### src/rtl/bcd_gray_pkg.sv
// Shared types, limits and the Gray conversion helper for the BCD-to-Gray encoder.
package bcd_gray_pkg;

    typedef logic [3:0] bcd_t;
    typedef logic [3:0] gray_t;

    localparam bcd_t BCD_MAX = 4'd9;

    // Reflected Gray: each bit is the XOR of itself and the next-higher binary bit.
    function automatic gray_t bin2gray(input bcd_t bin);
        return gray_t'(bin ^ (bin >> 1));
    endfunction

endpackage

### src/rtl/bcd2gray_comb.sv
// Purely combinational BCD-to-Gray conversion with a valid-digit flag (0-9 valid).
module bcd2gray_comb
    import bcd_gray_pkg::*;
(
    input  logic [3:0] bcd,
    output logic [3:0] gray,
    output logic       digit_ok
);

    always_comb begin
        gray     = bin2gray(bcd_t'(bcd));
        digit_ok = (bcd_t'(bcd) <= BCD_MAX);
    end

endmodule

### src/rtl/bcd_gray_encoder.sv
// Ready/valid BCD-to-Gray encoder with a single-entry output slot, error strobe
// and emitted/rejected digit counters.
module bcd_gray_encoder
    import bcd_gray_pkg::*;
(
    input  logic       clk,
    input  logic       rst,
    input  logic [3:0] bcd_in,
    input  logic       bcd_valid,
    output logic       bcd_ready,
    output logic [3:0] gray_out,
    output logic       gray_valid,
    input  logic       gray_ready,
    output logic       err_pulse,
    output logic [7:0] enc_cnt,
    output logic [7:0] err_cnt
);

    typedef enum logic {SLOT_EMPTY = 1'b0, SLOT_FULL = 1'b1} slot_t;

    slot_t       slot_q, slot_d;
    gray_t       gray_q, gray_d;
    logic        err_pulse_q, err_pulse_d;
    logic [7:0]  enc_cnt_q, enc_cnt_d;
    logic [7:0]  err_cnt_q, err_cnt_d;

    gray_t       conv_gray;
    logic        conv_ok;
    logic        accept;
    logic        out_fire;

    bcd2gray_comb u_conv (
        .bcd      (bcd_in),
        .gray     (conv_gray),
        .digit_ok (conv_ok)
    );

    // Ready depends only on slot state and downstream ready, never on the input side.
    assign bcd_ready = (slot_q == SLOT_EMPTY) || gray_ready;
    assign accept    = bcd_valid && bcd_ready;
    assign out_fire  = (slot_q == SLOT_FULL) && gray_ready;

    always_comb begin
        slot_d      = slot_q;
        gray_d      = gray_q;
        err_pulse_d = 1'b0;
        enc_cnt_d   = enc_cnt_q;
        err_cnt_d   = err_cnt_q;

        if (out_fire) begin
            slot_d    = SLOT_EMPTY;
            enc_cnt_d = enc_cnt_q + 8'd1;
        end

        if (accept) begin
            if (conv_ok) begin
                slot_d = SLOT_FULL;
                gray_d = conv_gray;
            end else begin
                err_pulse_d = 1'b1;
                if (err_cnt_q != 8'hFF) begin
                    err_cnt_d = err_cnt_q + 8'd1;
                end
            end
        end
    end

    always_ff @(posedge clk) begin
        if (rst) begin
            slot_q      <= SLOT_EMPTY;
            gray_q      <= '0;
            err_pulse_q <= 1'b0;
            enc_cnt_q   <= '0;
            err_cnt_q   <= '0;
        end else begin
            slot_q      <= slot_d;
            gray_q      <= gray_d;
            err_pulse_q <= err_pulse_d;
            enc_cnt_q   <= enc_cnt_d;
            err_cnt_q   <= err_cnt_d;
        end
    end

    assign gray_valid = (slot_q == SLOT_FULL);
    assign gray_out   = gray_q;
    assign err_pulse  = err_pulse_q;
    assign enc_cnt    = enc_cnt_q;
    assign err_cnt    = err_cnt_q;

endmodule

### config.mk
export PLATFORM = asap7
export DESIGN_NAME = bcd_gray_encoder
export DESIGN_NICKNAME = d
export VERILOG_FILES = /design/src/rtl/bcd_gray_pkg.sv /design/src/rtl/bcd2gray_comb.sv /design/src/rtl/bcd_gray_encoder.sv
export SDC_FILE = /design/constraint.sdc
export NUM_CORES = 1
export LEC_CHECK = 0
export ABC_AREA = 0
export BUFFER_PORTS_ARGS = -buffer_cell BUFx2_ASAP7_75t_R
export CORE_AREA = 2 2 8.3 7
export CORNER = BC
export CTS_BUF_LIST = BUFx4_ASAP7_75t_R
export DETAILED_ROUTE_END_ITERATION = 10
export DIE_AREA = 0 0 10.3 9
export GPL_TIMING_DRIVEN = 0
export HOLD_SLACK_MARGIN = 8.0
export PLACE_DENSITY_LB_ADDON = 0.12
export SYNTH_ARGS = -nofsm -noshare
export SYNTH_HDL_FRONTEND = slang
export SYNTH_SLANG_ARGS = --single-unit
### constraint.sdc
# times in ps, capacitances in fF
create_clock -name clk -period 220 [get_ports clk]
set_clock_uncertainty 5 [all_clocks]
set_input_delay 33 -clock clk [delete_from_list [all_inputs] [get_ports clk]]
set_output_delay 33 -clock clk [all_outputs]
set_load 10 [all_outputs]
==> results of run 1 <==
[through the flow]
stage | setup WS, ps | instances
floorplan | 32.2 | 126
global placement | 45.8 | 188
detailed placement | 45.7 | 188
CTS | 30.9 | 192
global route | 28.0 | 192
finish | 32.1 | 192
[cells in the final DEF (no fill, tap or decap), types with 2 or more instances in the layout]
cell and count:
AND2x2 4, AND3x1 3, AND3x2 3, AND4x1 2, AND5x1 2, AO21x1 9
AOI21x1 2, BUFx2 31, BUFx4 3, BUFx6f 2, DFFHQNx1 22, INVx1 29
NAND2x1 5, NOR2x1 7, OA211x2 5, OA21x2 4, OAI21x1 3, OR2x2 3
OR3x1 2, OR4x1 6, XNOR2x2 3
[power breakdown]
group          internal (W)  switching [W]
Sequential         0.000156     0.00000351
Combinational     0.0000189      0.0000330
Clock             0.0000330      0.0000445
Total              0.000208      0.0000810
[sequential cells by signal (all words and copies together) (netlist names)]
name,flops
enc_cnt,8
err_cnt,8
gray_out,4
err_pulse,1
gray_valid,1
[routing by layer]
metal	track usage [%]	share of wire [%]	vias up	wire length [um]
M5	0.971	3.8	0	12
M3	7.81	44	46	138
M6	0	0	0	0
M1	-	-	472	-
M7	0	0	-	0
M2	9.24	44	586	138
M4	2.29	7.4	17	23
[logic make-up after synthesis]
group	synth area share (%)
flip-flops	41.1
AND/OR/NAND/NOR	24.1
buffers and inverters	11.7
XOR/XNOR	5.23
AO/OA/AOI/OAI	17.9
[what timing repair did]
item / 4_1_cts / 5_1_grt
endpoints found under the setup margin: 0 / 0
hold endpoints to repair: 4 / 0
hold buffers: 1 / 0
[worst max-delay path, stage by stage, from the launching register on]
cell and delay (ps):
DFFHQNx1 50, OR2x2 20, BUFx2 14, BUFx2 26
[final timing paths]
| check | start | endpoint | slack, ps | cells past startpoint |
|---|---|---|---|---|
| worst max register to register | err_cnt[0]$_SDFFE_PP0P_ | err_cnt[3]$_SDFFE_PP0P_ | 48 | 5 |
| worst min-delay path | bcd_in[3] | gray_out[3]$_SDFFE_PP0P_ | 11 | 3 |
| worst min register to register | err_cnt[7]$_SDFFE_PP0P_ | err_cnt[6]$_SDFFE_PP0P_ | 34 | 1 |
| worst max-delay path | gray_valid$_SDFF_PP0_ | bcd_ready | 32 | 3 |
[cell type report]
cell class	instances	area (um2)	share of cell area [%]
tap	34	0.991	5.21
sequential	22	6.42	33.7
inverter	29	1.27	6.67
timing repair buffer	29	2.11	11.1
buffer	5	0.554	2.91
multi-input combinational	70	7.36	38.7
clock buffer	3	0.306	1.61
==> flow_summary.toml, run 1 <==
[final_layout]
fin_nets = 168
fill_cells = 178
drive_above_1_share_pct = 39.2
fin_util_pct = 66.7
n_antenna_cell = 0
final_area_um2 = 19.0
area_delta_synth_final_pct = 21.9

[timing]
post-route-min-period_ps = 188
worst_slew_pin_slew_ps = 38.7
finalSetupViolations = 0
maxSlewViolCount = 0
slew_headroom_pct = 87.9
hold_violations = 0
max_freq_ghz = 5.32
fin_crit_sh_pct = 85.4
rsz0062_at_grt = "false"
setup_tns_ps = 0
whs_ps = 11.0

[critical_path]
critPathLaunchType = "register"
critPathRequiredTime_ps = 182
end_kind = "output pin"
path_max_fanout = 5
critPathKind = "reg -> out"
arrival_ps = 150

[logic_synthesis]
syn_area_um2 = 15.6
synth_cell_types = 28
synth_seq_area_share_pct = 41.1
synth_top_cells_by_count = "INVx1, DFFHQNx1, AO21x1"
yosys_warnings = 1
synthTopCellsByArea = "DFFHQNx1, INVx1, AO21x1, NOR2x1, OR4x1"
ys.flop_type = "DFFHQNx1"
yosysMostFrequentCell = "INVx1"
synth_nets = 134
synth_top_area_share_pct = 41.1
syn_avg_cell_area_um2 = 0.124
yosys.area.top_type = "DFFHQNx1"
synth_cells = 126
synth_seq_cells = 22
synthArstFlopShare_pct = 0

[detailed_routing]
drt-pass1-iter-count = 3
first_iter_violations = 20
vias_per_cell = 5.84
ant_nets = 0
drc = 0
routed_wl_um = 312
post_drt_wl_per_cell_um = 1.63
num_vias = 1121

[clock_tree]
h-tree-depth = 1
cts.sinks = 22
clock_path_buffers = 2
clkTransAtPathRegs_ps = 17
root_buffer = "BUFx4"
cts_tree = "built"
post-cts-setup-buffers = 0
cts_resized = 0
numCtsBuffers = 3
clock_latency_ps = 39

[placement]
gp_congestion = 0.515
io_buffers = 28
post-dp-hpwl_um = 256
postPlaceCellArea_um2 = 18.6

[power_and_ir_drop]
total_power_w = 0.000289
p_leak_nw = 11.7
power.density_nw_per_um2 = 15200
irDropWorstVdd_mv = 3.69

[grt]
grtUsageTotal_pct = 4.18
grt_max_degree = 12
grt_overflow = 0
grt_first_pass_wirelength_um = 502
grt_pass1_vias = 1064

[flow_run]
cap_violations = 0

[die]
num_io_pins = 31
core_area_um2 = 28.5
die_x_um = 10.3
num_rows = 17
die_h_um = 9
start_util_pct = 54.7
die-area_um2 = 92.7

[status]
status = "complete, no violations"

[hold_path]
hp-class = "in -> reg"
Note: power is estimated with default switching activity, not from simulation.
==> run 2, diff against run 1 <==
--- a/config.mk
+++ b/config.mk
@@ -15,6 +15,8 @@
 export GPL_TIMING_DRIVEN = 0
 export HOLD_SLACK_MARGIN = 8.0
 export PLACE_DENSITY_LB_ADDON = 0.12
+export REMOVE_ABC_BUFFERS = 1
+export SETUP_SLACK_MARGIN = 15.0
 export SYNTH_ARGS = -nofsm -noshare
 export SYNTH_HDL_FRONTEND = slang
 export SYNTH_SLANG_ARGS = --single-unit
==> run 2 against run 1 <==
Net effect: via count shrank 3.3%; clock power shrank 2%; die area is the same; critical endpoint is now gray_valid; non-clock buffer count shrank 3; largest cell class unchanged; largest power group unchanged; setup slack gained 11 ps; combinational power shrank 5.4%; first-iteration DRC count shrank 50%; sequential power is essentially flat; count of clock-buffer cells in the layout is the same; register-to-register slack lost 3 ps; core utilization shrank 1.4 points.
==> flow_summary.toml, run 2 (same netlist as run 1, synthesis figures left out) <==
[clock_tree]
cts_resized = 0
numCtsBuffers = 3
cts_tree = "built"
post-cts-setup-buffers = 0
h-tree-depth = 1
clock_latency_ps = 39
clock_path_buffers = 2
clkTransAtPathRegs_ps = 17
cts.sinks = 22
root_buffer = "BUFx4"
cts_hold_buf = 1

[grt]
grt_pass1_vias = 1026
grt_first_pass_wirelength_um = 467
grtUsageTotal_pct = 3.88
grt_max_degree = 17
grt_overflow = 0

[detailed_routing]
routed_wl_um = 286
drc = 0
first_iter_violations = 10
vias_per_cell = 5.74
num_vias = 1084
ant_nets = 0
post_drt_wl_per_cell_um = 1.51
drt-pass1-iter-count = 2

[placement]
io_buffers = 30
post-dp-hpwl_um = 234
postPlaceCellArea_um2 = 18.2
placed_cells = 185
gp_congestion = 0.506

[timing]
post-route-min-period_ps = 177
whs_ps = 11.0
setup_tns_ps = 0
finalSetupViolations = 0
worst_slew_pin_slew_ps = 77.5
fin_crit_sh_pct = 80.5
slew_headroom_pct = 75.8
maxSlewViolCount = 0
hold_violations = 0
rsz0062_at_grt = "false"
max_freq_ghz = 5.64

[final_layout]
n_antenna_cell = 0
fill_cells = 157
area_delta_synth_final_pct = 19.2
drive_above_1_share_pct = 38.1
final_common_cell = "BUFx2"
fin_nets = 165
final_area_um2 = 18.6
mostFrequentLayoutCells = "BUFx2, INVx1, DFFHQNx1, AO21x1, NOR2x1"
finalNonFillerCells = 189
fin_util_pct = 65.3

[power_and_ir_drop]
power.density_nw_per_um2 = 15300
irDropWorstVdd_mv = 4.21
p_leak_nw = 11.3

[critical_path]
end_kind = "output pin"
critPathKind = "reg -> out"
path_max_fanout = 5
critPathRequiredTime_ps = 182
critPathLaunchType = "register"
r2r_slack_ps = 45
arrival_ps = 139

[die]
num_rows = 17
die_x_um = 10.3
num_io_pins = 31
die-area_um2 = 92.7
die_h_um = 9
start_util_pct = 54.7
core_area_um2 = 28.5

[status]
status = "complete, no violations"

[flow_run]
cap_violations = 0

[hold_path]
hp-class = "in -> reg"
[run 2: changes by cell type in the layout (fill, tap and decap cells not counted), sizes merged]
cell,delta
BUF,-3
[run 2: worst paths after layout]
kind / startpoint / endpoint / cells past startpoint
hold reg to reg: err_cnt[7]$_SDFFE_PP0P_ / err_cnt[6]$_SDFFE_PP0P_ / 1
hold / removal: bcd_in[3] / gray_out[3]$_SDFFE_PP0P_ / 3
setup reg to reg: err_cnt[0]$_SDFFE_PP0P_ / err_cnt[3]$_SDFFE_PP0P_ / 4
setup / recovery: gray_valid$_SDFF_PP0_ / gray_valid / 2
[run 2: critical path: stages, from the launching register on]
cell and delay, ps:
DFFHQNx1 49, INVx1 20, BUFx2 30
[run 2: layout make-up]
class | count | area, um2 | share of cell area [%]
sequential | 22 | 6.42 | 34.5
timing repair buffer | 31 | 2.26 | 12.1
clock buffer | 3 | 0.306 | 1.65
inverter | 29 | 1.27 | 6.82
multi-input combinational | 70 | 7.36 | 39.6
tap | 34 | 0.991 | 5.33
[run 2: power breakdown]
part | internal (W) | total (W) | switching (W)
Combinational | 0.0000167 | 0.0000491 | 0.0000324
Sequential | 0.000156 | 0.000159 | 0.00000357
Clock | 0.0000330 | 0.0000761 | 0.0000431
[run 2: metrics by stage]
stage	total power [W]	setup slack, ps
after CTS	0.000286	42.6
after floorplan	0.000200	32.1
after global routing	0.000293	38.1
after detailed placement	0.000214	44.3
after global placement	0.000213	43.9
final	0.000285	42.8
[run 2: metal layers]
layer  global-route usage (%)  wire, um  up-vias
M7                          0         0        -
M6                          0         0        0
M5                       1.43        17        0
M4                       2.04        21       16
M3                       6.68       108       52
M2                       8.88       137      551
M1                          -         -      465
==> run 3, diff against run 2 <==
--- a/config.mk
+++ b/config.mk
@@ -7,11 +7,11 @@
 export LEC_CHECK = 0
 export ABC_AREA = 0
 export BUFFER_PORTS_ARGS = -buffer_cell BUFx2_ASAP7_75t_R
-export CORE_AREA = 2 2 8.3 7
+export CORE_AREA = 2 2 8.7 7.2
 export CORNER = BC
 export CTS_BUF_LIST = BUFx4_ASAP7_75t_R
 export DETAILED_ROUTE_END_ITERATION = 10
-export DIE_AREA = 0 0 10.3 9
+export DIE_AREA = 0 0 10.7 9.2
 export GPL_TIMING_DRIVEN = 0
 export HOLD_SLACK_MARGIN = 8.0
 export PLACE_DENSITY_LB_ADDON = 0.12
==> constraint.sdc (replaced) <==
# times in ps, capacitances in fF
create_clock -name clk -period 150 [get_ports clk]
set_clock_uncertainty 5 [all_clocks]
set_input_delay 22.5 -clock clk [delete_from_list [all_inputs] [get_ports clk]]
set_output_delay 22.5 -clock clk [all_outputs]
set_load 10 [all_outputs]
==> run 3 against run 2 <==
Net effect: the run now ends with setup timing unresolved; clock power rose by 60%; via count rose by 24%; sequential cell count did not move; die area rose by 6.2%; setup slack got worse by 56 ps; core utilization rose by 7.8 points; non-clock buffer count rose by 34; final area rose by 27%; sequential share of layout area fell by 7.1 points; critical path depth rose by 3; first-iteration DRC count rose by 80%; highest routed layer unchanged.
==> flow_summary.toml, run 3 (same netlist as run 1, synthesis figures left out) <==
[critical_path]
critPathLaunchType = "register"
critPathRequiredTime_ps = 178
critPathKind = "reg -> reg"
arrival_ps = 192
end_kind = "register"
path_max_fanout = 3

[detailed_routing]
routed_wl_um = 376
first_iter_violations = 18
drt-pass1-iter-count = 2
num_vias = 1342
ant_nets = 0
post_drt_wl_per_cell_um = 1.66
vias_per_cell = 5.94
drc = 0

[grt]
grt_overflow = 0
grt_pass1_vias = 1268
grtUsageTotal_pct = 4.57
grt_first_pass_wirelength_um = 583
grt_max_degree = 17

[timing]
hold_violations = 0
setup_tns_ps = -117
finalSetupViolations = 14
post-route-min-period_ps = 164
rsz0062_at_grt = "true"
fin_ws_ps = -13.6
worst_slew_pin_slew_ps = 79.2
maxSlewViolCount = 0
slew_headroom_pct = 75.3
max_freq_ghz = 6.11
fin_crit_sh_pct = 109

[hold_path]
hp-class = "in -> reg"

[die]
die_h_um = 9.20
num_io_pins = 31
start_util_pct = 48.3
num_rows = 18
die_x_um = 10.7
die-area_um2 = 98.4
core_area_um2 = 32.3

[clock_tree]
cts_tree = "built"
numCtsBuffers = 3
root_buffer = "BUFx4"
cts.sinks = 22
clock_path_buffers = 2
clkTransAtPathRegs_ps = 18
clock_latency_ps = 40
h-tree-depth = 1

[power_and_ir_drop]
power.density_nw_per_um2 = 19500
irDropWorstVdd_mv = 5.95
total_power_w = 0.000461
p_leak_nw = 18.3

[final_layout]
drive_above_1_share_pct = 56.8
fill_cells = 174
fin_nets = 199
seqCellArea_um2 = 6.46
mostFrequentLayoutCells = "BUFx3, BUFx6f, INVx1, DFFHQNx1, BUFx2"
fin_util_pct = 73.0
area_delta_synth_final_pct = 51.1
final_common_cell = "BUFx3"
n_antenna_cell = 0
multi_input_area_um2 = 7.54

[flow_run]
cap_violations = 0

[status]
violations = "setup timing"
status = "complete, but fails checks"

[placement]
pre_cts_slack_ps = -26.2
post-dp-hpwl_um = 249
gp_congestion = 0.496
io_buffers = 30
run 3: cell count changes in the layout (fill, tap and decap cells not counted), sizes merged:
cell  change
INV       +1
BUF      +34
run 3: path summary, 6_finish.rpt:
kind                            cells past startpoint                    start  slack [ps]                       to
worst min register to register                      2  err_cnt[7]$_SDFFE_PP0P_          46  err_cnt[6]$_SDFFE_PP0P_
worst max-delay path                                5  err_cnt[0]$_SDFFE_PP0P_         -14  err_cnt[7]$_SDFFE_PP0P_
worst max register to register                      5  err_cnt[0]$_SDFFE_PP0P_         -14  err_cnt[7]$_SDFFE_PP0P_
worst min-delay path                                4                      rst          10  err_cnt[6]$_SDFFE_PP0P_
run 3: area by class of cell:
cell class / instances / share of cell area (%)
Tap cell: 36 / 4.45
Clock inverter: 1 / 0.247
Timing Repair Buffer: 65 / 28.5
Sequential cell: 22 / 27.4
Multi-Input combinational cell: 70 / 32.0
Inverter: 29 / 6.12
Clock buffer: 3 / 1.30
run 3: timing repair:
item | CTS | global route
endpoints found under the setup margin | 36 | 38
hold buffers | 5 | 0
pin swaps | 14 | 8
gates resized for setup | 77 | 3
endpoints found under the hold margin | 8 | 0
setup buffers | 20 | 10
run 3: power breakdown:
| part | switching [W] | total, W | internal [W] |
|---|---|---|---|
| sequential | 0.00000394 | 0.000233 | 0.000229 |
| combinational | 0.0000576 | 0.000107 | 0.0000490 |
| clock | 0.0000711 | 0.000122 | 0.0000505 |
| total | 0.000133 | 0.000461 | 0.000328 |
run 3: stage by stage:
| step | cells | hold WS (ps) | instance area [um2] |
|---|---|---|---|
| 5_1_grt | 226 | 11.4 | 23.6 |
| 6_report | 226 | 10.4 | 23.6 |
| 3_5_place_dp | 187 | 34.3 | 18.3 |
| 4_1_cts | 216 | 9.63 | 22.7 |
| 2_1_floorplan | 121 | 12.2 | 15.0 |
| 3_3_place_gp | 187 | 33.2 | 18.3 |
run 3: routing by layer:
| layer | track usage [%] | wire [um] | vias to the layer above |
|---|---|---|---|
| M1 | - | - | 535 |
| M2 | 9.72 | 144 | 712 |
| M3 | 8.74 | 184 | 73 |
| M4 | 2.66 | 34 | 22 |
| M5 | 1.20 | 13 | 0 |
| M6 | 0 | 0 | 0 |
| M7 | 0 | 0 | - |
run 3: worst max-delay path, stage by stage (launching register included):
cell and delay, ps:
DFFHQNx2 45, OR4x1 30, BUFx3 16, OR4x1 31, NOR2x1 12, OA21x2 16
